This design was run with modified .lib files in place of the original ASAP7 PDK's. Gate delays, capacitances and power were changed (see the excerpt below), so these are not the results of the original ASAP7. The PDK's .lef, .gds and wire RC files are unchanged.

File: config.mk
export PLATFORM = asap7
export DESIGN_NAME = mode_key_ctrl
export DESIGN_NICKNAME = d
export VERILOG_FILES = /design/src/rtl/mode_key_ctrl.sv
export SDC_FILE = /design/constraint.sdc
export NUM_CORES = 1
export LEC_CHECK = 0
export ABC_CLOCK_PERIOD_IN_PS = 380
export BC_NLDM_LIB_FILES = /design/modified/asap7sc7p5t_AO_RVT_FF_nldm_211120.lib /design/modified/asap7sc7p5t_INVBUF_RVT_FF_nldm_220122.lib /design/modified/asap7sc7p5t_OA_RVT_FF_nldm_211120.lib /design/modified/asap7sc7p5t_SIMPLE_RVT_FF_nldm_211120.lib /design/modified/asap7sc7p5t_SEQ_RVT_FF_nldm_220123.lib
export BUFFER_PORTS_ARGS = -buffer_cell BUFx2_ASAP7_75t_R
export CORE_ASPECT_RATIO = 1.75
export CORE_MARGIN = 1
export CORE_UTILIZATION = 66
export CORNER = BC
export DETAILED_ROUTE_END_ITERATION = 12
export PLACE_DENSITY = 0.95
export SLEW_MARGIN = 25
export SYNTH_ARGS = -nofsm -noshare
export SYNTH_HDL_FRONTEND = slang
export SYNTH_SLANG_ARGS = --single-unit
File: constraint.sdc
# times in ps, capacitances in fF
create_clock -name CLK -period 380 [get_ports CLK]
set_input_delay 0 -clock CLK [delete_from_list [all_inputs] [get_ports CLK]]
set_output_delay 0 -clock CLK [all_outputs]
set_load 0.5 [all_outputs]
File: src/rtl/mode_key_ctrl.sv
// rtl/mode_key_ctrl.sv - front-panel key sequencer: mode select, step pulses, auto-repeat, idle timeout
module mode_key_ctrl #(
  parameter int MODE_COUNT    = 4,
  parameter int HOME_MODE     = 1,
  parameter int REPEAT_DELAY  = 500,
  parameter int REPEAT_PERIOD = 100,
  parameter int TIMEOUT       = 30000
) (
  input  logic       CLK,
  input  logic       RESET,
  input  logic       TICK,
  input  logic       BTN_MODE,
  input  logic       BTN_UP,
  input  logic       BTN_DOWN,
  input  logic       BTN_RIGHT,
  input  logic       BTN_LEFT,
  output logic [3:0] MODE,
  output logic [3:0] NUM_SYNC,
  output logic       MODE_CHG
);

  // Key vector order doubles as priority order: bit 0 wins.
  localparam int KEY_MODE  = 0;
  localparam int KEY_UP    = 1;
  localparam int KEY_DOWN  = 2;
  localparam int KEY_RIGHT = 3;
  localparam int KEY_LEFT  = 4;

  localparam logic [3:0]  HOME      = 4'(HOME_MODE);
  localparam logic [3:0]  LAST      = 4'(MODE_COUNT - 1);
  localparam logic [15:0] DELAY_C   = 16'(REPEAT_DELAY);
  localparam logic [15:0] PERIOD_C  = 16'(REPEAT_PERIOD);
  localparam logic [15:0] TIMEOUT_C = 16'(TIMEOUT);

  typedef enum logic [1:0] {
    IDLE   = 2'd0,
    HELD   = 2'd1,
    DELAY  = 2'd2,
    REPEAT = 2'd3
  } state_t;

  state_t      state_q, state_d;
  logic [4:0]  keys;
  logic [4:0]  prev_q;
  logic [4:0]  rise;
  // Owner is kept one-hot in key order; bits [4:1] line up with NUM_SYNC.
  logic [4:0]  owner_q, owner_d;
  logic        owner_level;
  logic [15:0] rpt_cnt_q, rpt_cnt_d, rpt_inc, rpt_target;
  logic [15:0] idle_cnt_q, idle_cnt_d, idle_inc;
  logic [3:0]  mode_d;
  logic [3:0]  num_sync_d;
  logic        mode_chg_d;

  assign keys        = {BTN_LEFT, BTN_RIGHT, BTN_DOWN, BTN_UP, BTN_MODE};
  assign rise        = keys & ~prev_q;
  assign owner_level = |(keys & owner_q);
  assign rpt_inc     = (rpt_cnt_q == 16'hFFFF) ? rpt_cnt_q : rpt_cnt_q + 16'd1;
  assign idle_inc    = (idle_cnt_q == 16'hFFFF) ? idle_cnt_q : idle_cnt_q + 16'd1;
  assign rpt_target  = (state_q == DELAY) ? DELAY_C : PERIOD_C;

  // Next-state, counters and output pulses for the key ownership machine.
  always_comb begin
    state_d    = state_q;
    owner_d    = owner_q;
    rpt_cnt_d  = rpt_cnt_q;
    idle_cnt_d = idle_cnt_q;
    mode_d     = MODE;
    num_sync_d = 4'b0000;
    mode_chg_d = 1'b0;

    case (state_q)
      IDLE: begin
        if (rise[KEY_MODE]) begin
          owner_d    = 5'b00001;
          mode_d     = (MODE == LAST) ? 4'd0 : MODE + 4'd1;
          mode_chg_d = 1'b1;
          state_d    = HELD;
        end else if (rise[KEY_UP]) begin
          owner_d    = 5'b00010;
          num_sync_d = 4'b0001;
          rpt_cnt_d  = 16'd0;
          state_d    = DELAY;
        end else if (rise[KEY_DOWN]) begin
          owner_d    = 5'b00100;
          num_sync_d = 4'b0010;
          rpt_cnt_d  = 16'd0;
          state_d    = DELAY;
        end else if (rise[KEY_RIGHT]) begin
          owner_d    = 5'b01000;
          num_sync_d = 4'b0100;
          state_d    = HELD;
        end else if (rise[KEY_LEFT]) begin
          owner_d    = 5'b10000;
          num_sync_d = 4'b1000;
          state_d    = HELD;
        end else if ((MODE != HOME) && TICK) begin
          if (idle_inc == TIMEOUT_C) begin
            mode_d     = HOME;
            mode_chg_d = 1'b1;
            idle_cnt_d = 16'd0;
          end else begin
            idle_cnt_d = idle_inc;
          end
        end
      end
      HELD: begin
        if (!owner_level) begin
          state_d = IDLE;
        end
      end
      DELAY, REPEAT: begin
        // Release is checked first so a same-cycle count match is dropped.
        if (!owner_level) begin
          state_d = IDLE;
        end else if (TICK) begin
          if (rpt_inc == rpt_target) begin
            num_sync_d = owner_q[4:1];
            rpt_cnt_d  = 16'd0;
            state_d    = REPEAT;
          end else begin
            rpt_cnt_d = rpt_inc;
          end
        end
      end
      default: begin
        state_d = IDLE;
      end
    endcase

    if ((state_q != IDLE) || (|rise) || (MODE == HOME)) begin
      idle_cnt_d = 16'd0;
    end
  end

  // State, counters, edge-detect history and registered outputs.
  always_ff @(posedge CLK or posedge RESET) begin
    if (RESET) begin
      state_q    <= IDLE;
      owner_q    <= 5'b00000;
      prev_q     <= 5'b11111;
      rpt_cnt_q  <= 16'd0;
      idle_cnt_q <= 16'd0;
      MODE       <= HOME;
      NUM_SYNC   <= 4'b0000;
      MODE_CHG   <= 1'b0;
    end else begin
      state_q    <= state_d;
      owner_q    <= owner_d;
      prev_q     <= keys;
      rpt_cnt_q  <= rpt_cnt_d;
      idle_cnt_q <= idle_cnt_d;
      MODE       <= mode_d;
      NUM_SYNC   <= num_sync_d;
      MODE_CHG   <= mode_chg_d;
    end
  end

endmodule

File: asap7_excerpts/config.mk
# Some lines of asap7/config.mk
# The design's config.mk overrides what is set with ?=.
export DONT_USE_CELLS          = *x1p*_ASAP7* *xp*_ASAP7*
export DONT_USE_CELLS          += SDF* ICG*
export IO_PLACER_H             ?= M4
export IO_PLACER_V             ?= M5
export PLACE_DENSITY ?= 0.60
export MIN_ROUTING_LAYER       ?= M2
export MIN_CLK_ROUTING_LAYER   ?= M4
export MAX_ROUTING_LAYER       ?= M7
File: asap7_excerpts/tech.lef
# Some lines of asap7/lef/asap7_tech_1x_201209.lef
LAYER M1
  TYPE ROUTING ;
  DIRECTION VERTICAL ;
  PITCH 0.036 ;
  WIDTH 0.018 ;
END M1
LAYER M2
  TYPE ROUTING ;
  DIRECTION HORIZONTAL ;
  WIDTH 0.018 ;
  PITCH 0.045 0.036 ;
END M2
LAYER M3
  TYPE ROUTING ;
  DIRECTION VERTICAL ;
  PITCH 0.036 ;
  WIDTH 0.018 ;
END M3
LAYER M4
  TYPE ROUTING ;
  DIRECTION HORIZONTAL ;
  PITCH 0.048 ;
  WIDTH 0.024 ;
END M4
LAYER M5
  TYPE ROUTING ;
  DIRECTION VERTICAL ;
  PITCH 0.048 ;
  WIDTH 0.024 ;
END M5
LAYER M6
  TYPE ROUTING ;
  DIRECTION HORIZONTAL ;
  PITCH 0.064 ;
  WIDTH 0.032 ;
END M6
LAYER M7
  TYPE ROUTING ;
  DIRECTION VERTICAL ;
  PITCH 0.064 ;
  WIDTH 0.032 ;
  TYPE ROUTING ;
  DIRECTION VERTICAL ;
END M7
# Some lines of asap7/lef/asap7sc7p5t_28_R_1x_220121a.lef
SITE asap7sc7p5t
  CLASS CORE ;
  SIZE 0.054 BY 0.270 ;
END asap7sc7p5t
File: asap7_excerpts/setRC.tcl
# Some lines of asap7/setRC.tcl
# Resistance in kohm and capacitance in fF, per um of wire. Final timing uses extracted values instead.
set_layer_rc -layer M2 -resistance 4.62311E-02 -capacitance 1.84542E-01
set_layer_rc -layer M3 -resistance 3.63251E-02 -capacitance 1.53955E-01
set_layer_rc -layer M4 -resistance 2.03083E-02 -capacitance 1.89434E-01
set_layer_rc -layer M5 -resistance 1.93005E-02 -capacitance 1.71593E-01
set_layer_rc -layer M6 -resistance 1.18619E-02 -capacitance 1.76146E-01
set_layer_rc -layer M7 -resistance 1.25311E-02 -capacitance 1.47030E-01
set_wire_rc -signal -resistance 3.23151E-02 -capacitance 1.73323E-01
set_wire_rc -clock -resistance 5.13971E-02 -capacitance 1.44549E-01
File: asap7_excerpts/modified/cells.lib
/* Modified .lib (not the original ASAP7 values) */
/* An excerpt, not the whole library; the values are the modified ones that the flow read. Cells:
   for some kinds of gate, the type with the most total area after synthesis (run 1). Some cells of
   the worst setup path after layout (run 1) are included. Delay tables are given for some arcs of
   that path, cut to the rows and columns near its slews and loads. Where several tables fit an
   arc's edges, the slowest sets its delay; tables that set no delay on this path are left out. The
   other tables are samples, cut to their first index points. All files have the units and
   conditions of the first. Other cells, attributes and tables are omitted. */
/* /design/modified/asap7sc7p5t_AO_RVT_FF_nldm_211120.lib (modified) */
library (asap7sc7p5t_AO_RVT_FF_nldm_211120) {
  delay_model : table_lookup;
  capacitive_load_unit (1,ff);
  leakage_power_unit : "1pW";
  time_unit : "1ps";
  voltage_unit : "1V";
  input_threshold_pct_fall : 50;
  input_threshold_pct_rise : 50;
  nom_voltage : 0.77;
  output_threshold_pct_fall : 50;
  output_threshold_pct_rise : 50;
  slew_lower_threshold_pct_fall : 10;
  slew_lower_threshold_pct_rise : 10;
  slew_upper_threshold_pct_fall : 90;
  slew_upper_threshold_pct_rise : 90;
  lu_table_template (delay_template_7x7_x1) {
    variable_1 : input_net_transition;
    variable_2 : total_output_net_capacitance;
  }
  cell (AO21x1_ASAP7_75t_R) {
    area : 0.08748;
    leakage_power () {
      value : 109.9;
    }
    pin (Y) {
      direction : output;
      function : "(A1 * A2) + (B)";
      max_capacitance : 46.08;
    }
    pin (A1) {
      direction : input;
      capacitance : 0.601408;
      rise_capacitance : 0.601408;
      fall_capacitance : 0.593249;
    }
    pin (A2) {
      direction : input;
      capacitance : 0.615148;
      rise_capacitance : 0.615148;
      fall_capacitance : 0.614981;
    }
    pin (B) {
      direction : input;
      capacitance : 0.615429;
      rise_capacitance : 0.608013;
      fall_capacitance : 0.615429;
    }
  }
  cell (AO22x2_ASAP7_75t_R) {
    area : 0.1458;
    pin (Y) {
      direction : output;
      function : "(A1 * A2) + (B1 * B2)";
      max_capacitance : 92.16;
      timing () {
        related_pin : "A2";
        timing_sense : positive_unate;
        timing_type : combinational;
        when : "(A1 * !B1 * B2)";
        cell_fall (delay_template_7x7_x1) {
          index_1 ("5, 10, 20");
          index_2 ("1.44, 2.88");
          values ( \
            "14.9117, 16.9238", \
            "15.823, 17.8286", \
            "17.6322, 19.6307" \
          );
        }
      }
    }
    pin (A1) {
      direction : input;
      capacitance : 0.555523;
      rise_capacitance : 0.555523;
      fall_capacitance : 0.555177;
    }
    pin (A2) {
      direction : input;
      capacitance : 0.60377;
      rise_capacitance : 0.596556;
      fall_capacitance : 0.60377;
    }
    pin (B1) {
      direction : input;
      capacitance : 0.5911;
      rise_capacitance : 0.5911;
      fall_capacitance : 0.583782;
    }
    pin (B2) {
      direction : input;
      capacitance : 0.629303;
      rise_capacitance : 0.629303;
      fall_capacitance : 0.629268;
    }
  }
  cell (AO32x1_ASAP7_75t_R) {
    area : 0.11664;
    pin (Y) {
      direction : output;
      function : "(A1 * A2 * A3) + (B1 * B2)";
      max_capacitance : 46.08;
      timing () {
        related_pin : "A2";
        timing_sense : positive_unate;
        timing_type : combinational;
        when : "(A1 * A3 * B1 * !B2)";
        cell_fall (delay_template_7x7_x1) {
          index_1 ("20, 40");
          index_2 ("0.72, 1.44, 2.88");
          values ( \
            "18.9547, 20.9029, 24.1515", \
            "22.136, 24.1108, 27.4297" \
          );
        }
      }
    }
    pin (A1) {
      direction : input;
      capacitance : 0.539255;
      rise_capacitance : 0.534502;
      fall_capacitance : 0.539255;
    }
    pin (A2) {
      direction : input;
      capacitance : 0.455645;
      rise_capacitance : 0.455645;
      fall_capacitance : 0.452396;
    }
    pin (A3) {
      direction : input;
      capacitance : 0.501925;
      rise_capacitance : 0.501925;
      fall_capacitance : 0.498417;
    }
    pin (B1) {
      direction : input;
      capacitance : 0.471332;
      rise_capacitance : 0.470604;
      fall_capacitance : 0.471332;
    }
    pin (B2) {
      direction : input;
      capacitance : 0.429796;
      rise_capacitance : 0.429796;
      fall_capacitance : 0.424816;
    }
  }
}
/* /design/modified/asap7sc7p5t_INVBUF_RVT_FF_nldm_220122.lib (modified) */
library (asap7sc7p5t_INVBUF_RVT_FF_nldm_211120) {
  lu_table_template (delay_template_7x7_x1) {
    variable_1 : input_net_transition;
    variable_2 : total_output_net_capacitance;
  }
  power_lut_template (power_template_7x7_x1) {
    variable_1 : input_transition_time;
    variable_2 : total_output_net_capacitance;
  }
  cell (BUFx2_ASAP7_75t_R) {
    area : 0.0729;
    leakage_power () {
      value : 178.306;
    }
    pin (Y) {
      direction : output;
      function : "A";
      max_capacitance : 92.16;
      timing () {
        related_pin : "A";
        timing_sense : positive_unate;
        timing_type : combinational;
        cell_rise (delay_template_7x7_x1) {
          index_1 ("5, 10");
          index_2 ("1.44, 2.88");
          values ( \
            "11.8064, 13.9341", \
            "13.225, 15.3473" \
          );
        }
      }
    }
    pin (A) {
      direction : input;
      capacitance : 0.577042;
      rise_capacitance : 0.577042;
      fall_capacitance : 0.576706;
    }
  }
  cell (INVx1_ASAP7_75t_R) {
    area : 0.04374;
    leakage_power () {
      value : 61.3185;
    }
    pin (Y) {
      direction : output;
      function : "!A";
      max_capacitance : 46.08;
      timing () {
        related_pin : "A";
        timing_sense : negative_unate;
        timing_type : combinational;
        cell_rise (delay_template_7x7_x1) {
          index_1 ("5, 10");
          index_2 ("0.72, 1.44, 2.88");
          values ( \
            "3.50068, 4.83177, 7.43825", \
            "4.49689, 5.96524, 8.55998" \
          );
        }
      }
      internal_power () {
        related_pin : "A";
        rise_power (power_template_7x7_x1) {
          index_1 ("5, 10");
          index_2 ("0.72, 1.44, 2.88");
          values ( \
            "0.195142, 0.200979, 0.205768", \
            "0.187889, 0.191401, 0.194956" \
          );
        }
      }
    }
    pin (A) {
      direction : input;
      capacitance : 0.533298;
      rise_capacitance : 0.533269;
      fall_capacitance : 0.533298;
    }
  }
}
/* /design/modified/asap7sc7p5t_OA_RVT_FF_nldm_211120.lib (modified) */
library (asap7sc7p5t_OA_RVT_FF_nldm_211120) {
  lu_table_template (delay_template_7x7_x1) {
    variable_1 : input_net_transition;
    variable_2 : total_output_net_capacitance;
  }
  cell (OAI21x1_ASAP7_75t_R) {
    area : 0.11664;
    leakage_power () {
      value : 139.193;
    }
    pin (Y) {
      direction : output;
      function : "(!A1 * !A2) + (!B)";
      max_capacitance : 46.08;
      timing () {
        related_pin : "A1";
        timing_sense : negative_unate;
        timing_type : combinational;
        cell_rise (delay_template_7x7_x1) {
          index_1 ("5, 10, 20");
          index_2 ("0.72, 1.44");
          values ( \
            "4.87942, 6.10563", \
            "5.84289, 7.04986", \
            "7.45082, 8.94368" \
          );
        }
      }
    }
    pin (A1) {
      direction : input;
      capacitance : 0.917015;
      rise_capacitance : 0.917015;
      fall_capacitance : 0.906441;
    }
    pin (A2) {
      direction : input;
      capacitance : 0.798401;
      rise_capacitance : 0.797431;
      fall_capacitance : 0.798401;
    }
    pin (B) {
      direction : input;
      capacitance : 1.02038;
      rise_capacitance : 1.01992;
      fall_capacitance : 1.02038;
    }
  }
}
/* /design/modified/asap7sc7p5t_SIMPLE_RVT_FF_nldm_211120.lib (modified) */
library (asap7sc7p5t_SIMPLE_RVT_FF_nldm_250407) {
  lu_table_template (delay_template_7x7) {
    variable_1 : input_net_transition;
    variable_2 : total_output_net_capacitance;
  }
  power_lut_template (power_template_7x7) {
    variable_1 : input_transition_time;
    variable_2 : total_output_net_capacitance;
  }
  cell (AND2x2_ASAP7_75t_R) {
    area : 0.08748;
    cell_leakage_power : 193.746;
    leakage_power () {
      value : 193.746;
    }
    pin (Y) {
      direction : output;
      function : "(A * B)";
      max_capacitance : 92.16;
      timing () {
        related_pin : "A";
        timing_sense : positive_unate;
        timing_type : combinational;
        cell_rise (delay_template_7x7) {
          index_1 ("5, 10");
          index_2 ("1.44, 2.88, 5.76");
          values ( \
            "8.50268, 9.9586, 12.4701", \
            "9.07021, 10.5247, 13.0329" \
          );
        }
      }
    }
    pin (A) {
      direction : input;
      capacitance : 0.531595;
      rise_capacitance : 0.531595;
      fall_capacitance : 0.520982;
    }
    pin (B) {
      direction : input;
      capacitance : 0.54239;
      rise_capacitance : 0.541571;
      fall_capacitance : 0.54239;
    }
  }
  cell (NAND2x1_ASAP7_75t_R) {
    area : 0.08748;
    cell_leakage_power : 95.6599;
    leakage_power () {
      value : 95.6599;
    }
    pin (Y) {
      direction : output;
      function : "(!A) + (!B)";
      max_capacitance : 46.08;
      timing () {
        related_pin : "A";
        timing_sense : negative_unate;
        timing_type : combinational;
        cell_rise (delay_template_7x7) {
          index_1 ("5, 10");
          index_2 ("0.72, 1.44, 2.88");
          values ( \
            "4.65296, 5.85432, 8.18958", \
            "5.63639, 6.84492, 9.19608" \
          );
        }
      }
    }
    pin (A) {
      direction : input;
      capacitance : 0.992662;
      rise_capacitance : 0.992662;
      fall_capacitance : 0.961685;
    }
    pin (B) {
      direction : input;
      capacitance : 0.994106;
      rise_capacitance : 0.992625;
      fall_capacitance : 0.994106;
    }
  }
  cell (NOR2x1_ASAP7_75t_R) {
    area : 0.08748;
    cell_leakage_power : 66.5157;
    leakage_power () {
      value : 66.5157;
    }
    pin (Y) {
      direction : output;
      function : "(!A * !B)";
      max_capacitance : 46.08;
      timing () {
        related_pin : "A";
        timing_sense : negative_unate;
        timing_type : combinational;
        cell_rise (delay_template_7x7) {
          index_1 ("5, 10");
          index_2 ("0.72, 1.44");
          values ( \
            "4.32459, 5.52863", \
            "5.10138, 6.34385" \
          );
        }
      }
    }
    pin (A) {
      direction : input;
      capacitance : 1.02407;
      rise_capacitance : 0.989585;
      fall_capacitance : 1.02407;
    }
    pin (B) {
      direction : input;
      capacitance : 1.03794;
      rise_capacitance : 1.03794;
      fall_capacitance : 1.0361;
    }
  }
  cell (OR3x1_ASAP7_75t_R) {
    area : 0.08748;
    cell_leakage_power : 137.605;
    leakage_power () {
      value : 137.605;
    }
    pin (Y) {
      direction : output;
      function : "(A) + (B) + (C)";
      max_capacitance : 46.08;
      internal_power () {
        related_pin : "C";
        rise_power (power_template_7x7) {
          index_1 ("5, 10");
          index_2 ("0.72, 1.44");
          values ( \
            "0.520466, 0.537498", \
            "0.507509, 0.521053" \
          );
        }
      }
    }
    pin (A) {
      direction : input;
      capacitance : 0.503345;
      rise_capacitance : 0.503345;
      fall_capacitance : 0.5024;
    }
    pin (B) {
      direction : input;
      capacitance : 0.472154;
      rise_capacitance : 0.463124;
      fall_capacitance : 0.472154;
    }
    pin (C) {
      direction : input;
      capacitance : 0.497626;
      rise_capacitance : 0.487536;
      fall_capacitance : 0.497626;
    }
  }
  cell (OR5x1_ASAP7_75t_R) {
    area : 0.11664;
    pin (Y) {
      direction : output;
      function : "(A) + (B) + (C) + (D) + (E)";
      max_capacitance : 46.08;
      timing () {
        related_pin : "C";
        timing_sense : positive_unate;
        timing_type : combinational;
        cell_fall (delay_template_7x7) {
          index_1 ("20, 40, 80");
          index_2 ("2.88, 5.76, 11.52");
          values ( \
            "34.2711, 41.4082, 53.7868", \
            "37.0915, 44.2583, 56.6558", \
            "41.448, 48.803, 61.4242" \
          );
        }
      }
      timing () {
        related_pin : "D";
        timing_sense : positive_unate;
        timing_type : combinational;
        cell_fall (delay_template_7x7) {
          index_1 ("20, 40, 80");
          index_2 ("5.76, 11.52");
          values ( \
            "42.3567, 54.726", \
            "44.755, 57.1405", \
            "48.3922, 60.956" \
          );
        }
      }
      timing () {
        related_pin : "E";
        timing_sense : positive_unate;
        timing_type : combinational;
        cell_fall (delay_template_7x7) {
          index_1 ("5, 10");
          index_2 ("2.88, 5.76");
          values ( \
            "33.4614, 40.6022", \
            "34.1658, 41.3012" \
          );
        }
      }
    }
    pin (A) {
      direction : input;
      capacitance : 0.436852;
      rise_capacitance : 0.436852;
      fall_capacitance : 0.435386;
    }
    pin (B) {
      direction : input;
      capacitance : 0.402308;
      rise_capacitance : 0.393535;
      fall_capacitance : 0.402308;
    }
    pin (C) {
      direction : input;
      capacitance : 0.400765;
      rise_capacitance : 0.391566;
      fall_capacitance : 0.400765;
    }
    pin (D) {
      direction : input;
      capacitance : 0.401078;
      rise_capacitance : 0.391164;
      fall_capacitance : 0.401078;
    }
    pin (E) {
      direction : input;
      capacitance : 0.43247;
      rise_capacitance : 0.421925;
      fall_capacitance : 0.43247;
    }
  }
  cell (TIEHIx1_ASAP7_75t_R) {
    area : 0.04374;
    cell_leakage_power : 1.35781;
    leakage_power () {
      value : 1.35781;
    }
    pin (H) {
      direction : output;
      function : "1";
    }
  }
  cell (XNOR2x2_ASAP7_75t_R) {
    area : 0.16038;
    cell_leakage_power : 254.702;
    leakage_power () {
      value : 254.702;
    }
    pin (Y) {
      direction : output;
      function : "(A * B) + (!A * !B)";
      max_capacitance : 92.16;
      timing () {
        related_pin : "A";
        timing_sense : non_unate;
        timing_type : combinational;
        cell_rise (delay_template_7x7) {
          index_1 ("5, 10, 20");
          index_2 ("1.44, 2.88, 5.76");
          values ( \
            "14.5147, 16.1019, 18.9514", \
            "15.3235, 16.9144, 19.7611", \
            "16.739, 18.328, 21.182" \
          );
        }
      }
    }
    pin (A) {
      direction : input;
      capacitance : 0.876614;
      rise_capacitance : 0.871422;
      fall_capacitance : 0.876614;
    }
    pin (B) {
      direction : input;
      capacitance : 0.821615;
      rise_capacitance : 0.821615;
      fall_capacitance : 0.743756;
    }
  }
}
/* /design/modified/asap7sc7p5t_SEQ_RVT_FF_nldm_220123.lib (modified) */
library (asap7sc7p5t_SEQ_RVT_FF_nldm_220123) {
  lu_table_template (delay_template_7x7) {
    variable_1 : input_net_transition;
    variable_2 : total_output_net_capacitance;
  }
  power_lut_template (passive_power_template_7x1) {
    variable_1 : input_transition_time;
  }
  cell (DFFASRHQNx1_ASAP7_75t_R) {
    area : 0.37908;
    leakage_power () {
      value : 278.38;
    }
    pin (QN) {
      direction : output;
      function : "IQN";
      max_capacitance : 46.08;
      timing () {
        related_pin : "CLK";
        timing_sense : non_unate;
        timing_type : rising_edge;
        cell_fall (delay_template_7x7) {
          index_1 ("10, 20");
          index_2 ("2.88, 5.76, 11.52");
          values ( \
            "50.2263, 60.2419, 76.3985", \
            "53.1431, 63.1592, 79.313" \
          );
        }
      }
    }
    pin (CLK) {
      direction : input;
      capacitance : 0.347175;
      rise_capacitance : 0.347175;
      fall_capacitance : 0.347041;
      internal_power () {
        when : "(!D * !RESETN * !SETN * !QN)";
        rise_power (passive_power_template_7x1) {
          index_1 ("5, 10");
          values ( \
            "0.398055, 0.392295" \
          );
        }
      }
    }
    pin (D) {
      direction : input;
      capacitance : 0.430166;
      rise_capacitance : 0.430166;
      fall_capacitance : 0.428153;
    }
    pin (RESETN) {
      direction : input;
      capacitance : 0.554007;
      rise_capacitance : 0.554007;
      fall_capacitance : 0.552209;
    }
    pin (SETN) {
      direction : input;
      capacitance : 0.803477;
      rise_capacitance : 0.801856;
      fall_capacitance : 0.803477;
    }
    ff (IQN,IQNN) {
      clear : "!SETN";
      clocked_on : "CLK";
      next_state : "!D";
      preset : "!RESETN";
    }
  }
}
# results with the modified .lib
# Yosys cells after proc, flatten, opt, wreduce, memory -nomap -nowiden
# Cells that the tools add are included.
# W data, S select, Z words.
[classes]
mux = 59
bitwise = 3
add_sub_neg = 3
n_eq_ne = 27
reduce_logical = 19
[ops]
columns = ["operator", "count"]
rows = [
  ["$mux W16", 17],
  ["$mux W4", 16],
  ["$add A16 B1 Y16 const B", 2],
  ["$eq A16 B16 Y1 const B", 2],
  ["$pmux W16 S2", 1],
  ["$mux W5", 5],
  ["$mux W2", 9],
  ["$eq A16 B15 Y1 const B", 1],
  ["$eq A16 B9 Y1", 1],
  ["$ne A2 B2 Y1 const B", 8],
  ["$reduce_and A7 Y1", 2],
  ["$reduce_bool A2 Y1", 6],
  ["$and A5 B5 Y5", 2],
  ["$ne A2 B1 Y1 const B", 5],
  ["$reduce_or A5 Y1", 2],
  ["$mux W9", 1],
  ["$ne A3 B3 Y1 const B", 3],
  ["$mux W1", 8],
  ["$pmux W4 S2", 1],
  ["$ne A6 B6 Y1 const B", 1],
  ["$pmux W2 S3", 1],
  ["$not A5 Y5", 1],
  ["$reduce_and A5 Y1", 1],
  ["$reduce_bool A5 Y1", 1],
  ["other kinds (12)", 14],
]
[word_totals]
output_inout_bits = 9
elab_cells = 119
in_bits = 8
reg_bits = 53

# Longest topological paths before layout
# Gate-level depths: netlist (run 1).
[logic_depth]
ltp_word = 12
depth_mapped = 9

# Worst setup path after synthesis (run 1)
# No wires, ideal clock.
[synth_timing]
path_type = "register to register"
startpoint = "reg idle_cnt_q[5]"
endpoint = "reg idle_cnt_q[14]"
stages_incl_launch_ff = 10
n_path_buf = 3
period_less_slack_ps = 232.4
t_arrival_ps = 227.3
required_time_ps = 375.0
setup_slack_ps = 147.6
setup_time_ps = 5.0
path_cell_list = "DFFASRHQNx1 -> OR3x1 -> BUFx2 -> OR5x1 -> BUFx3 -> AO221x1 -> OR5x1 -> BUFx3 -> AO32x1 -> AO22x2"
[synth_between]
elab_chain_len = 12
elab_cells_between_ends = 13
classes_between = "add/sub (1); eq/ne (2); mux (10)"
[synth_rtl]
columns = ["item", "line", "rtl"]
rows = [
  ["start: declaration", "50", "logic [15:0] idle_cnt_q, idle_cnt_d, idle_inc;"],
  ["start signal: assignment", "152", "idle_cnt_q <= idle_cnt_d;"],
  ["$add A16 B1 Y16 / $eq A16 B16 Y1 (equally long branches)", "59", "assign idle_inc = (idle_cnt_q == 16'hFFFF) ? idle_cnt_q : idle_cnt_q + 16'd1;"],
  ["$mux W16 (*)", "59", ""],
  ["$eq A16 B15 Y1", "98", "if (idle_inc == TIMEOUT_C) begin"],
  ["$mux W16 (*)", "98", ""],
  ["$mux W16 (*)", "97", "end else if ((MODE != HOME) && TICK) begin"],
  ["$mux W16 (*)", "93", "end else if (rise[KEY_LEFT]) begin"],
  ["$mux W16 (*)", "89", "end else if (rise[KEY_RIGHT]) begin"],
  ["$mux W16 (*)", "84", "end else if (rise[KEY_DOWN]) begin"],
  ["$mux W16 (*)", "79", "end else if (rise[KEY_UP]) begin"],
  ["$mux W16 (*)", "74", "if (rise[KEY_MODE]) begin"],
  ["$mux W16 (*)", "72", "case (state_q)"],
  ["$mux W16 (*)", "131", "if ((state_q != IDLE) || (|rise) || (MODE == HOME)) begin"],
]
# Every way passes the cells marked *; elsewhere a longest branch is shown, timed or not. The select of a mux whose other input is x is not followed.
# A chain may end at the register's enable or synchronous reset.

# Worst setup path after layout (run 1)
[layout_timing]
startpoint = "reg idle_cnt_q[3]"
endpoint = "reg idle_cnt_q[8]"
# The elaborated chain is that of the path after synthesis.

# The excerpt's cells in the synthesized netlist (run 1)
[synth_cells_by_type]
columns = ["lib_cell", "count", "total_area_um2"]
rows = [
  ["DFFASRHQNx1", 53, 20.091],
  ["INVx1", 50, 2.187],
  ["OR3x1", 25, 2.187],
  ["AO21x1", 24, 2.100],
  ["OAI21x1", 17, 1.983],
  ["NOR2x1", 22, 1.925],
  ["AND2x2", 17, 1.487],
  ["NAND2x1", 15, 1.312],
  ["XNOR2x2", 7, 1.123],
  ["OR5x1", 8, 0.933],
  ["BUFx2", 10, 0.729],
  ["AO32x1", 6, 0.700],
  ["AO22x2", 2, 0.292],
  ["TIEHIx1", 1, 0.044],
  ["other types (23)", 114, 13.851],
  ["total", 371, 50.943],
]

# Worst setup path after layout (run 1), arc by arc
# Extracted parasitics: loads include the wires, and delays are computed at the effective capacitance, not at the whole load.
[layout_launch]
path_type = "register to register"
launch_clock_arrival_ps = 39.5
[layout_arcs]
columns = ["lib_cell", "arc", "edges", "wire_delay_in_ps", "input_transition_ps", "load_cap_fF", "arc_delay_ps"]
rows = [
  ["DFFASRHQNx1", "CLK to QN", "rise to fall", 0.0, 17.2, 4.46, 57.6],
  ["OR5x1", "D to Y", "fall to fall", 0.5, 37.8, 7.55, 47.3],
  ["OR5x1", "C to Y", "fall to fall", 2.0, 41.2, 5.53, 43.5],
  ["AO221x1", "A1 to Y", "fall to fall", 0.3, 31.2, 0.53, 19.1],
  ["OR5x1", "E to Y", "fall to fall", 0.0, 6.2, 5.21, 38.7],
  ["AO32x1", "A2 to Y", "fall to fall", 1.3, 30.7, 0.71, 20.6],
  ["AO22x2", "A2 to Y", "fall to fall", 0.1, 7.2, 0.70, 14.3],
]
[layout_capture]
t_arrival_ps = 284.9
required_time_ps = 416.7
setup_slack_ps = 131.8

# results with the modified .lib
==> impl_results.md, run 1 <==
- Status: complete, no violations
- Seq/Total Area, Yosys: 39.4%
- Die ar.: 118 sq um
- Req. time, crit path: 417 ps
- Initial Util: around two thirds
- Pwr dens: roughly 11000 mW/mm^2
- GP Congestion: 0.593
- Maximum VDD drop: 3.73 mV
- Dpl hpwl: 805 um
- Post-CTS sizing: 0
- Setup_tns: 0 ps
- Rel. slew slack: a little over two fifths
- Iter 0 DRT Violations: 83
- WP data arrival: 285 ps
- Synth area leader: DFFASRHQNx1
- Row count: 42
- Area growth syn-to-layout: 14.9%
- Final period util: 65.3%
- Final Hold Violating Endpoints: 0
- Vias per cell: 7.52
- Fin Clk Skew: 2.60 ps
- DR vias: about 4100
- CP max FO: 7
- Largest net degree at the start of global routing: 54
- Final Instance Area: 58.5 sq um
- DR pass1 iterations: 4
- Count leader, synth: DFFASRHQNx1
- Worst-margin pin slew: 184 ps
- Tot GR Track Use: between 10% and 20%
- First-pass GRT wire length: between 1500 and 2000 um
- Top cells by count, synth: DFFASRHQNx1 (53), INVx1 (50), OR3x1 (25)
- Syn_area_per_cell: around 0.14 sq um
- # clock sinks: 53
- Nets: 466
- CTS buffer count: 5
- M4 WL post-DR: 93 um
- Leading post-synthesis cells by cell area: DFFASRHQNx1 (39%), INVx1 (4.3%), OR3x1 (4.3%), AO21x1 (4.1%), OAI21x1 (3.9%)
- Mapped Area: 50.9 sq um
- Worst Setup Start Kind: flip-flop
- Core Util, Final: 78.3%
- Top layer in use: M5
- Die H: 13.6 um
- Diodes inserted: 0
- Synth top area share: a little under 40%
- Routed wl M3: 674 um
- Placed inst area: about 56 sq um
- Share of layout cells above drive strength 1: 25.5%
- Antenna Nets Post-Route: 0
- Final setup viols: 0
- Total power after layout: 659 uW
- Mapped Cells: 371
- RSZ-0062 raised after global routing: false
- Crit Path Class: reg -> reg
- Worst hold-check path type: in -> async
- Core Area: 74.7 sq um
- Clock Latency Late Sink: 40 ps
- Max Slew Vio Count: 0
- Buffers on Ports: 16
- Top Ports: 17
- GRT overflow: 0
- CTS clk-pin slew, worst paths: roughly 17 ps
- Filler cells: 361
- Ys async rst share: 100%
- CTS Buffer Depth: 2
- # DRC: 0
- Leak: 45.1 nW
- Die X: 8.64 um
- M2 WL: approximately 300 um
- Total wire length: 1140 um
- Max-Cap Viols: 0
- CP Capture Type: flip-flop
- FMAX: ~4000 MHz
- Warning count from the yosys run: 1
- Htree depth: 2
- Most common flop cell mapped by yosys: DFFASRHQNx1
- Wirelength per Cell: about 2.1 um
- CTS tree: built
- Vias in the first global route: slightly below 4000
- Post-synthesis cell type count: 37
- Final Critical Period: 248 ps
- Root buffer cell: BUFx4
- #FFs+latches synth: 53
[worst max-delay path, stage by stage, from the launching register on]
cell         delay, ps
DFFASRHQNx1         58
OR5x1               47
OR5x1               44
AO221x1             19
OR5x1               39
AO32x1              21
AO22x2              14
[routing by layer]
layer  GRT usage, %  up-vias
M3             30.4      338
M2             20.2     2228
M1                -     1455
M6                0        0
M5             5.36        0
M4             1.65       60
M7                0        -
[metrics by stage]
stage,hold WS (ps),setup WS [ps],std cells
floorplan,-10.4,148,423
global placement,2.50,146,510
detailed placement,2.80,141,510
CTS,2.53,138,543
global route,3.60,131,543
finish,2.71,132,543
[cell usage in the layout, fill, tap and decap left out]
cell type / synthesis / final
AO221x1: 3 / 3
NOR3x1: 3 / 3
AND3x1: 4 / 4
OR2x2: 16 / 16
OR4x2: 1 / 1
XNOR2x2: 7 / 7
AO22x1: 8 / 8
INVx1: 50 / 50
NAND2x1: 15 / 15
DFFASRHQNx1: 53 / 53
AND5x1: 3 / 3
AOI221x1: 2 / 2
INVx4: 0 / 1
AND2x2: 17 / 17
BUFx4: 0 / 5
AO222x2: 1 / 1
AOI211x1: 4 / 4
OA211x2: 6 / 6
BUFx12: 0 / 1
OA222x2: 1 / 1
BUFx2: 10 / 41
OAI22x1: 12 / 12
OAI21x1: 17 / 17
AOI22x1: 1 / 1
NOR2x1: 22 / 22
AO21x1: 24 / 24
OR3x1: 25 / 25
AND4x1: 7 / 7
AO32x1: 6 / 6
AOI21x1: 10 / 10
AO22x2: 2 / 2
OR5x1: 8 / 8
TIEHIx1: 1 / 53
AO31x2: 1 / 1
OA21x2: 12 / 12
OR4x1: 12 / 12
OA22x2: 2 / 2
OA31x2: 2 / 2
INVx3: 0 / 1
[registers in the layout (all words and copies together), names as in the netlist]
name and count:
MODE 4, NUM_SYNC 4, state_q 2, rpt_cnt_q 16, idle_cnt_q 16, prev_q 5, MODE_CHG 1, owner_q 5
[final cells by class]
class                   count  area [sq um]  share of cell area (%)
inverters                  50          2.19                    3.74
multi-input cells         254          27.6                    47.1
repair buffers             41          2.99                    5.11
tie cells                  53          2.32                    3.96
flip-flops and latches     53          20.1                    34.3
clock inverters             2         0.160                   0.274
clock buffers               6         0.744                    1.27
well taps                  84          2.45                    4.19
[path summary, 6_finish.rpt]
kind	from	end	slack [ps]	cells after the start
min in group CLK	BTN_UP	prev_q[1]	4	5
worst min-delay path	RESET	MODE_CHG	3	3
worst max register to register	idle_cnt_q[3]	idle_cnt_q[8]	132	6
worst max-delay path	idle_cnt_q[3]	idle_cnt_q[8]	132	6
max in group asynchronous	RESET	prev_q[1]	301	3
worst min register to register	owner_q[2]	NUM_SYNC[1]	38	1
[logic make-up after synthesis]
group                  share of synthesized area [%]
AO/OA/AOI/OAI                                   27.4
XOR/XNOR                                        2.20
buffers and inverters                           6.35
flip-flops                                      39.4
other                                         0.0859
AND/OR/NAND/NOR                                 24.5
[repair_timing]
action | CTS | global route
hold buffers | 25 | 0
hold endpoints to repair | 53 | 0
setup buffers | 0 | 0
endpoints found under the setup margin | 0 | 0
[where the power goes]
group	internal (mW)	switching (mW)
combinational	0.142	0.119
clock	0.0723	0.0570
sequential	0.224	0.0458
No activity file was read; power rests on OpenSTA's default activity.
==> run 2: changes to the inputs <==
ABC_CLOCK_PERIOD_IN_PS = 246   (was 380)
CORE_UTILIZATION = 62   (was 66)
PLACE_DENSITY = 0.92   (was 0.95)
clock period = 246 ps   (was 380 ps; I/O delays follow)
# results with the modified .lib
==> run 2 against run 1 <==
  * Worst setup slack got worse by 120 ps
  * Utilization down 4.4 points
  * Final area grew 2.1%
  * Non-clock buffer count up 11
  * Final cell count rose by 2.8%
  * Worst hold slack worse by 2.2 ps
  * Clock skew shrank 0.18 ps
  * Power increased by 62%
  * Clock-buffer cell count grew 1
  * Critical path depth up 1
==> impl_results.md, run 2 (synthesis gave the netlist of run 1 again) <==
- Diodes inserted: 0 (unchanged)
- DR pass1 iterations: 4 (unchanged)
- # clock sinks: 53 (unchanged)
- RSZ-0062 raised after global routing: false (unchanged)
- Filler cells: 370 (was 361)
- Worst hold stages: 5
- Tot GR Track Use: 11.4% (was 12.0%)
- Status: complete, no violations (unchanged)
- Wirelength per Cell: 1.98 um (was 2.09 um)
- CP Capture Type: flip-flop (unchanged)
- Most repeated library cell on the critical path: OR5x1 (unchanged)
- WP data arrival: 270 ps (was 285 ps)
- Row count: 44 (was 42)
- Crit Path Class: reg -> reg (unchanged)
- CTS tree: built (unchanged)
- Pwr dens: 17900 mW/mm^2 (was 11300 mW/mm^2)
- Final period util: 94.9% (was 65.3%)
- Final setup viols: 0 (unchanged)
- Commonest cells after routing, fill and taps aside: DFFASRHQNx1 (53), TIEHIx1 (53), INVx1 (50), BUFx2 (41), OR3x1 (25) (unchanged)
- Root buffer cell: BUFx4 (unchanged)
- Buffers & Inverters on Critical Path: 0 (unchanged)
- Total wire length: 1110 um (was 1140 um)
- Die X: 8.85 um (was 8.64 um)
- # DRC: 0 (unchanged)
- CTS Buffer Depth: 2 (unchanged)
- GRT overflow: 0 (unchanged)
- Die ar.: 124 sq um (was 118 sq um)
- Post-Place Worst Slack: 17.8 ps (was 141 ps)
- Final Critical Period: 234 ps (was 248 ps)
- Leak: 48.4 nW (was 45.1 nW)
- Seq pwr share: 37.7% (was 40.9%)
- Max-Cap Viols: 0 (unchanged)
- Clk pwr share: 21.5% (was 19.6%)
- Setup_tns: 0 ps (unchanged)
- Highest-delay cell along the critical path: DFFASRHQNx1 (unchanged)
- CTS buffer count: 5 (unchanged)
- Clock Latency Late Sink: 39 ps (was 40 ps)
- Buffers on Ports: 16 (unchanged)
- Req. time, crit path: 282 ps (was 417 ps)
- Worst hold-check path type: in -> reg (was in -> async)
- Share of layout cells above drive strength 1: 27.2% (was 25.5%)
- CTS clk-pin slew, worst paths: 17 ps (about the same)
- Vias in the first global route: 3858 (was 3854)
- Iter 0 DRT Violations: 89 (was 83)
- Vias per cell: 7.18 (was 7.52)
- Nets: 477 (was 466)
- Worst path depth: 7 (was 6)
- Core Area: 80.8 sq um (was 74.7 sq um)
- First-pass GRT wire length: 1800 um (about the same)
- CP max FO: 7 (unchanged)
- Critical Path Max Stage Delay: 55 ps (was 58 ps)
- Max Slew Vio Count: 0 (unchanged)
- Htree depth: 2 (unchanged)
- Antenna Nets Post-Route: 0 (unchanged)
- Top Ports: 17 (unchanged)
- Die H: 14.0 um (was 13.6 um)
- Critical path cell sequence: OR5x1, OR2x2, OR5x1, AND2x2, OR5x1, AO32x1, AO22x2 (was OR5x1, OR5x1, AO221x1, OR5x1, AO32x1, AO22x2)
- Internal Pwr Total: 724 uW (was 438 uW)
- Final setup margin: 12.4 ps (was 132 ps)
- Fin Clk Skew: 2.43 ps (was 2.60 ps)
- Biggest regs: idle_cnt_q x16, rpt_cnt_q x16 (unchanged)
- FMAX: 4280 MHz (was 4030 MHz)
- Crit path max-delay family: simple AND/OR/NAND/NOR gates (unchanged)
- Rel. slew slack: 61.4% (was 42.6%)
- Area growth syn-to-layout: 17.2% (was 14.9%)
- Sw frac: 32.1% (was 33.6%)
- Largest net degree at the start of global routing: 36 (was 54)
- Worst Setup Start Kind: flip-flop (unchanged)
- Dpl hpwl: 820 um (was 805 um)
- Initial Util: 63.0% (was 68.2%)
- DR vias: 4005 (was 4081)
- Worst-margin pin slew: 123 ps (was 184 ps)
- Final Hold Violating Endpoints: 0 (unchanged)
- Reg2reg path depth: 7 (was 6)
- Sw power: 343 uW (was 222 uW)
- GP Congestion: 0.602 (was 0.593)
- Maximum VDD drop: 4.64 mV (was 3.73 mV)
- Comb pwr share: 40.8% (was 39.5%)
==> run 2: cell count changes in the layout (fill, tap and decap cells not counted), sizes merged <==
cell | before | now
INV | 52 | 51
BUF | 47 | 59
==> run 2: final timing paths <==
path,from,endpoint,slack [ps]
setup / recovery,idle_cnt_q[1],idle_cnt_q[14],12
max in group asynchronous,RESET,rpt_cnt_q[5],181
setup reg to reg,idle_cnt_q[1],idle_cnt_q[14],12
min in group asynchronous,RESET,MODE_CHG,1
hold reg to reg,rpt_cnt_q[7],rpt_cnt_q[7],37
hold / removal,TICK,rpt_cnt_q[0],0.5
==> run 2: through the flow <==
stage	area (sq um)	hold WS [ps]	utilization, %	cells	power [mW]
2_1_floorplan	53.2	-10.4	-	423	0.750
3_3_place_gp	56.9	2.55	70.3	525	0.818
3_5_place_dp	56.9	2.91	70.3	525	0.824
6_report	59.7	0.545	73.9	558	1.07
5_1_grt	59.7	2.34	73.9	558	1.09
4_1_cts	59.7	0.142	73.9	558	1.06
==> run 2: repair_timing <==
action	4_1_cts	5_1_grt
gates resized for setup	0	0
endpoints found under the setup margin	0	0
setup buffers	0	0
hold buffers	25	0
endpoints found under the hold margin	66	0
==> run 2: cell type report <==
type,instances,area (sq um),area share (%)
repair buffers,52,3.95,6.62
multi-input cells,254,27.6,46.2
well taps,88,2.57,4.30
flip-flops and latches,53,20.1,33.6
tie cells,53,2.32,3.88
inverters,50,2.19,3.66
clock inverters,1,0.0583,0.0977
clock buffers,7,0.977,1.64
==> run 2: per-layer routing <==
metal,global-route usage [%],vias to the layer above,wire [um]
M2,20.0,2204,301
M7,0,-,0
M3,28.9,295,683
M1,-,1476,-
M6,0,0,0
M5,3.51,0,37
M4,1.38,30,83
==> run 2: power by group through the flow <==
stage	clock [mW]	combinational (mW)	sequential (mW)
6_report	0.229	0.435	0.402
3_5_place_dp	0	0.416	0.408
4_1_cts	0.230	0.430	0.401
3_3_place_gp	0	0.412	0.407
5_1_grt	0.237	0.451	0.405
2_1_floorplan	0	0.346	0.405
==> run 2: worst min-delay path: cells and delay by family <==
| family | cells | cell delay, ps |
|---|---|---|
| AO/OA/AOI/OAI | 2 | 27 |
| buffers and inverters | 2 | 22 |
| AND/OR/NAND/NOR | 1 | 5 |
==> run 3: changes to the inputs <==
BUFFER_PORTS_ARGS = not set   (was -buffer_cell BUFx2_ASAP7_75t_R)
CORE_UTILIZATION = 64   (was 62)
DONT_BUFFER_PORTS = 1   (was not set)
# results with the modified .lib
==> run 3 against run 2 <==
  * Via count is 2.1% higher
  * Routed wire length is 0.45% higher
  * Non-clock buffer count is 3 higher
  * Clock power is 5% higher
  * Final area is 0.39% higher
  * Critical endpoint unchanged
==> impl_results.md, run 3 (synthesis gave the netlist of run 1 again) <==
- Comb pwr share: 39.8% (was 40.8%)
- Die ar.: 121 sq um (was 124 sq um)
- WP data arrival: 268 ps (was 270 ps)
- Crit Path Class: reg -> reg (unchanged)
- Commonest cells after routing, fill and taps aside: DFFASRHQNx1 (53), TIEHIx1 (53), INVx1 (50), BUFx2 (44), OR3x1 (25) (was DFFASRHQNx1 (53), TIEHIx1 (53), INVx1 (50), BUFx2 (41), OR3x1 (25))
- CP Capture Type: flip-flop (unchanged)
- Worst hold margin: 4.57 ps (was 0.545 ps)
- Worst-margin pin slew: 69.7 ps (was 123 ps)
- Core Util, Final: 77.1% (was 73.9%)
- CP max FO: 7 (unchanged)
- Highest-delay cell along the critical path: DFFASRHQNx1 (unchanged)
- Clock Latency Late Sink: 40 ps (was 39 ps)
- Maximum VDD drop: 6.19 mV (was 4.64 mV)
- Vias in the first global route: 3801 (was 3858)
- Dpl hpwl: 800 um (was 820 um)
- Total wire length: 1110 um (about the same)
- Buffer count from post-CTS setup fixing: 0 (unchanged)
- Final Hold Violating Endpoints: 0 (unchanged)
- Final Instance Area: 60.0 sq um (was 59.7 sq um)
- Antenna Nets Post-Route: 0 (unchanged)
- Biggest regs: idle_cnt_q x16, rpt_cnt_q x16 (unchanged)
- Setup_tns: 0 ps (unchanged)
- Critical Path Max Stage Delay: 55 ps (about the same)
- Final Critical Period: 231 ps (was 234 ps)
- Rel. slew slack: 78.2% (was 61.4%)
- Seq pwr share: 37.7% (about the same)
- Final setup viols: 0 (unchanged)
- Tot GR Track Use: 11.7% (was 11.4%)
- Vias per cell: 7.31 (was 7.18)
- Worst hold-check path type: in -> reg (unchanged)
- Post-CTS sizing: 0 (unchanged)
- Root buffer cell: BUFx4 (unchanged)
- GP Congestion: 0.588 (was 0.602)
- # DRC: 0 (unchanged)
- Placed inst area: 55.6 sq um (was 56.9 sq um)
- Critical path cell sequence: OR5x1, OR2x2, OR5x1, AND2x2, OR5x1, AO32x1, AO22x2 (unchanged)
- FF+latch area: 20.1 sq um (unchanged)
- Diodes inserted: 0 (unchanged)
- Worst hold stages: 5 (unchanged)
- Buffers on Ports: 0 (was 16)
- Initial Util: 65.5% (was 63.0%)
- First-pass GRT wire length: 1800 um (about the same)
- Multi-input logic area: 27.6 sq um (unchanged)
- Share of layout cells above drive strength 1: 27.7% (was 27.2%)
- Die X: 8.74 um (was 8.85 um)
- Wirelength per Cell: 1.99 um (was 1.98 um)
- Top Ports: 17 (unchanged)
- CP Launch Point: idle_cnt_q[1] (unchanged)
- Status: complete, no violations (unchanged)
- Die H: 13.8 um (was 14.0 um)
- CTS Buffer Depth: 2 (unchanged)
- FMAX: 4320 MHz (was 4280 MHz)
- Launching point of the worst reg2reg path: idle_cnt_q[1] (unchanged)
- Reg2reg path depth: 7 (unchanged)
- Min-Delay Startpoint: BTN_MODE (was TICK)
- DR vias: 4088 (was 4005)
- Htree depth: 2 (unchanged)
- CTS buffer count: 5 (unchanged)
- Worst Setup Start Kind: flip-flop (unchanged)
- # clock sinks: 53 (unchanged)
- Req. time, crit path: 283 ps (was 282 ps)
- Leak: 48.8 nW (was 48.4 nW)
- Most repeated library cell on the critical path: OR5x1 (unchanged)
- Max Slew Vio Count: 0 (unchanged)
- Post-Place Worst Slack: 19.8 ps (was 17.8 ps)
- DR pass1 iterations: 4 (unchanged)
- Core Area: 77.7 sq um (was 80.8 sq um)
- RSZ-0062 raised after global routing: false (unchanged)
- Area growth syn-to-layout: 17.7% (was 17.2%)
- Clk pwr share: 22.5% (was 21.5%)
- CTS tree: built (unchanged)
- Max-Cap Viols: 0 (unchanged)
- Filler cells: 343 (was 370)
- Sw frac: 32.7% (was 32.1%)
- Row count: 43 (was 44)
- GRT overflow: 0 (unchanged)
- Iter 0 DRT Violations: 53 (was 89)
- Sw power: 350 uW (was 343 uW)
- Final setup margin: 14.5 ps (was 12.4 ps)
- Fin Clk Skew: 2.78 ps (was 2.43 ps)
- Largest net degree at the start of global routing: 30 (was 36)
- Nets: 480 (was 477)
- Pwr dens: 17800 mW/mm^2 (was 17900 mW/mm^2)
- Final period util: 94.1% (was 94.9%)
- Internal Pwr Total: 719 uW (was 724 uW)
- CTS clk-pin slew, worst paths: 18 ps (was 17 ps)
## run 3: cell count changes in the layout (fill, tap and decap cells not counted), sizes merged
cell | previous run | this run
BUF | 59 | 61
INV | 51 | 52
## run 3: cell type report
class	instances	share of cell area [%]
tie	53	3.87
clock inverter	2	0.268
inverter	50	3.65
timing repair buffer	55	6.96
sequential	53	33.5
multi-input combinational	254	46.0
clock buffer	6	1.58
tap	86	4.18
## run 3: power by group through the flow
stage / clock [mW] / sequential, mW / combinational [mW]
detailed placement: 0 / 0.409 / 0.388
floorplan: 0 / 0.405 / 0.346
CTS: 0.239 / 0.401 / 0.420
global route: 0.248 / 0.406 / 0.439
finish: 0.240 / 0.403 / 0.425
global placement: 0 / 0.408 / 0.384
## run 3: critical path, delay by kind of cell (launching register included)
family | cells | cell delay (ps)
flip-flops | 1 | 55
AO/OA/AOI/OAI | 2 | 34
AND/OR/NAND/NOR | 5 | 137
## run 3: worst paths after layout
kind	endpoint	slack [ps]
worst max-delay path	idle_cnt_q[14]	15
worst min-delay path	prev_q[0]	5
worst max register to register	idle_cnt_q[14]	15
worst min register to register	rpt_cnt_q[7]	37
max in group asynchronous	MODE[0]	196
min in group asynchronous	rpt_cnt_q[3]	5
## run 3: metal layers
metal / routed length, um / global-route usage, %
M2: 274 / 20.1
M3: 695 / 29.9
M4: 102 / 1.77
M5: 39 / 3.84
M6: 0 / 0
M7: 0 / 0
## run 3: what timing repair did
item | CTS | global route
hold endpoints to repair | 87 | 0
hold buffers | 44 | 0
endpoints found under the setup margin | 0 | 0
## run 3: metrics by stage
stage | std cells | total power [mW]
final | 559 | 1.07
after global routing | 559 | 1.09
after CTS | 559 | 1.06
after detailed placement | 507 | 0.797
after global placement | 507 | 0.792
after floorplan | 423 | 0.750
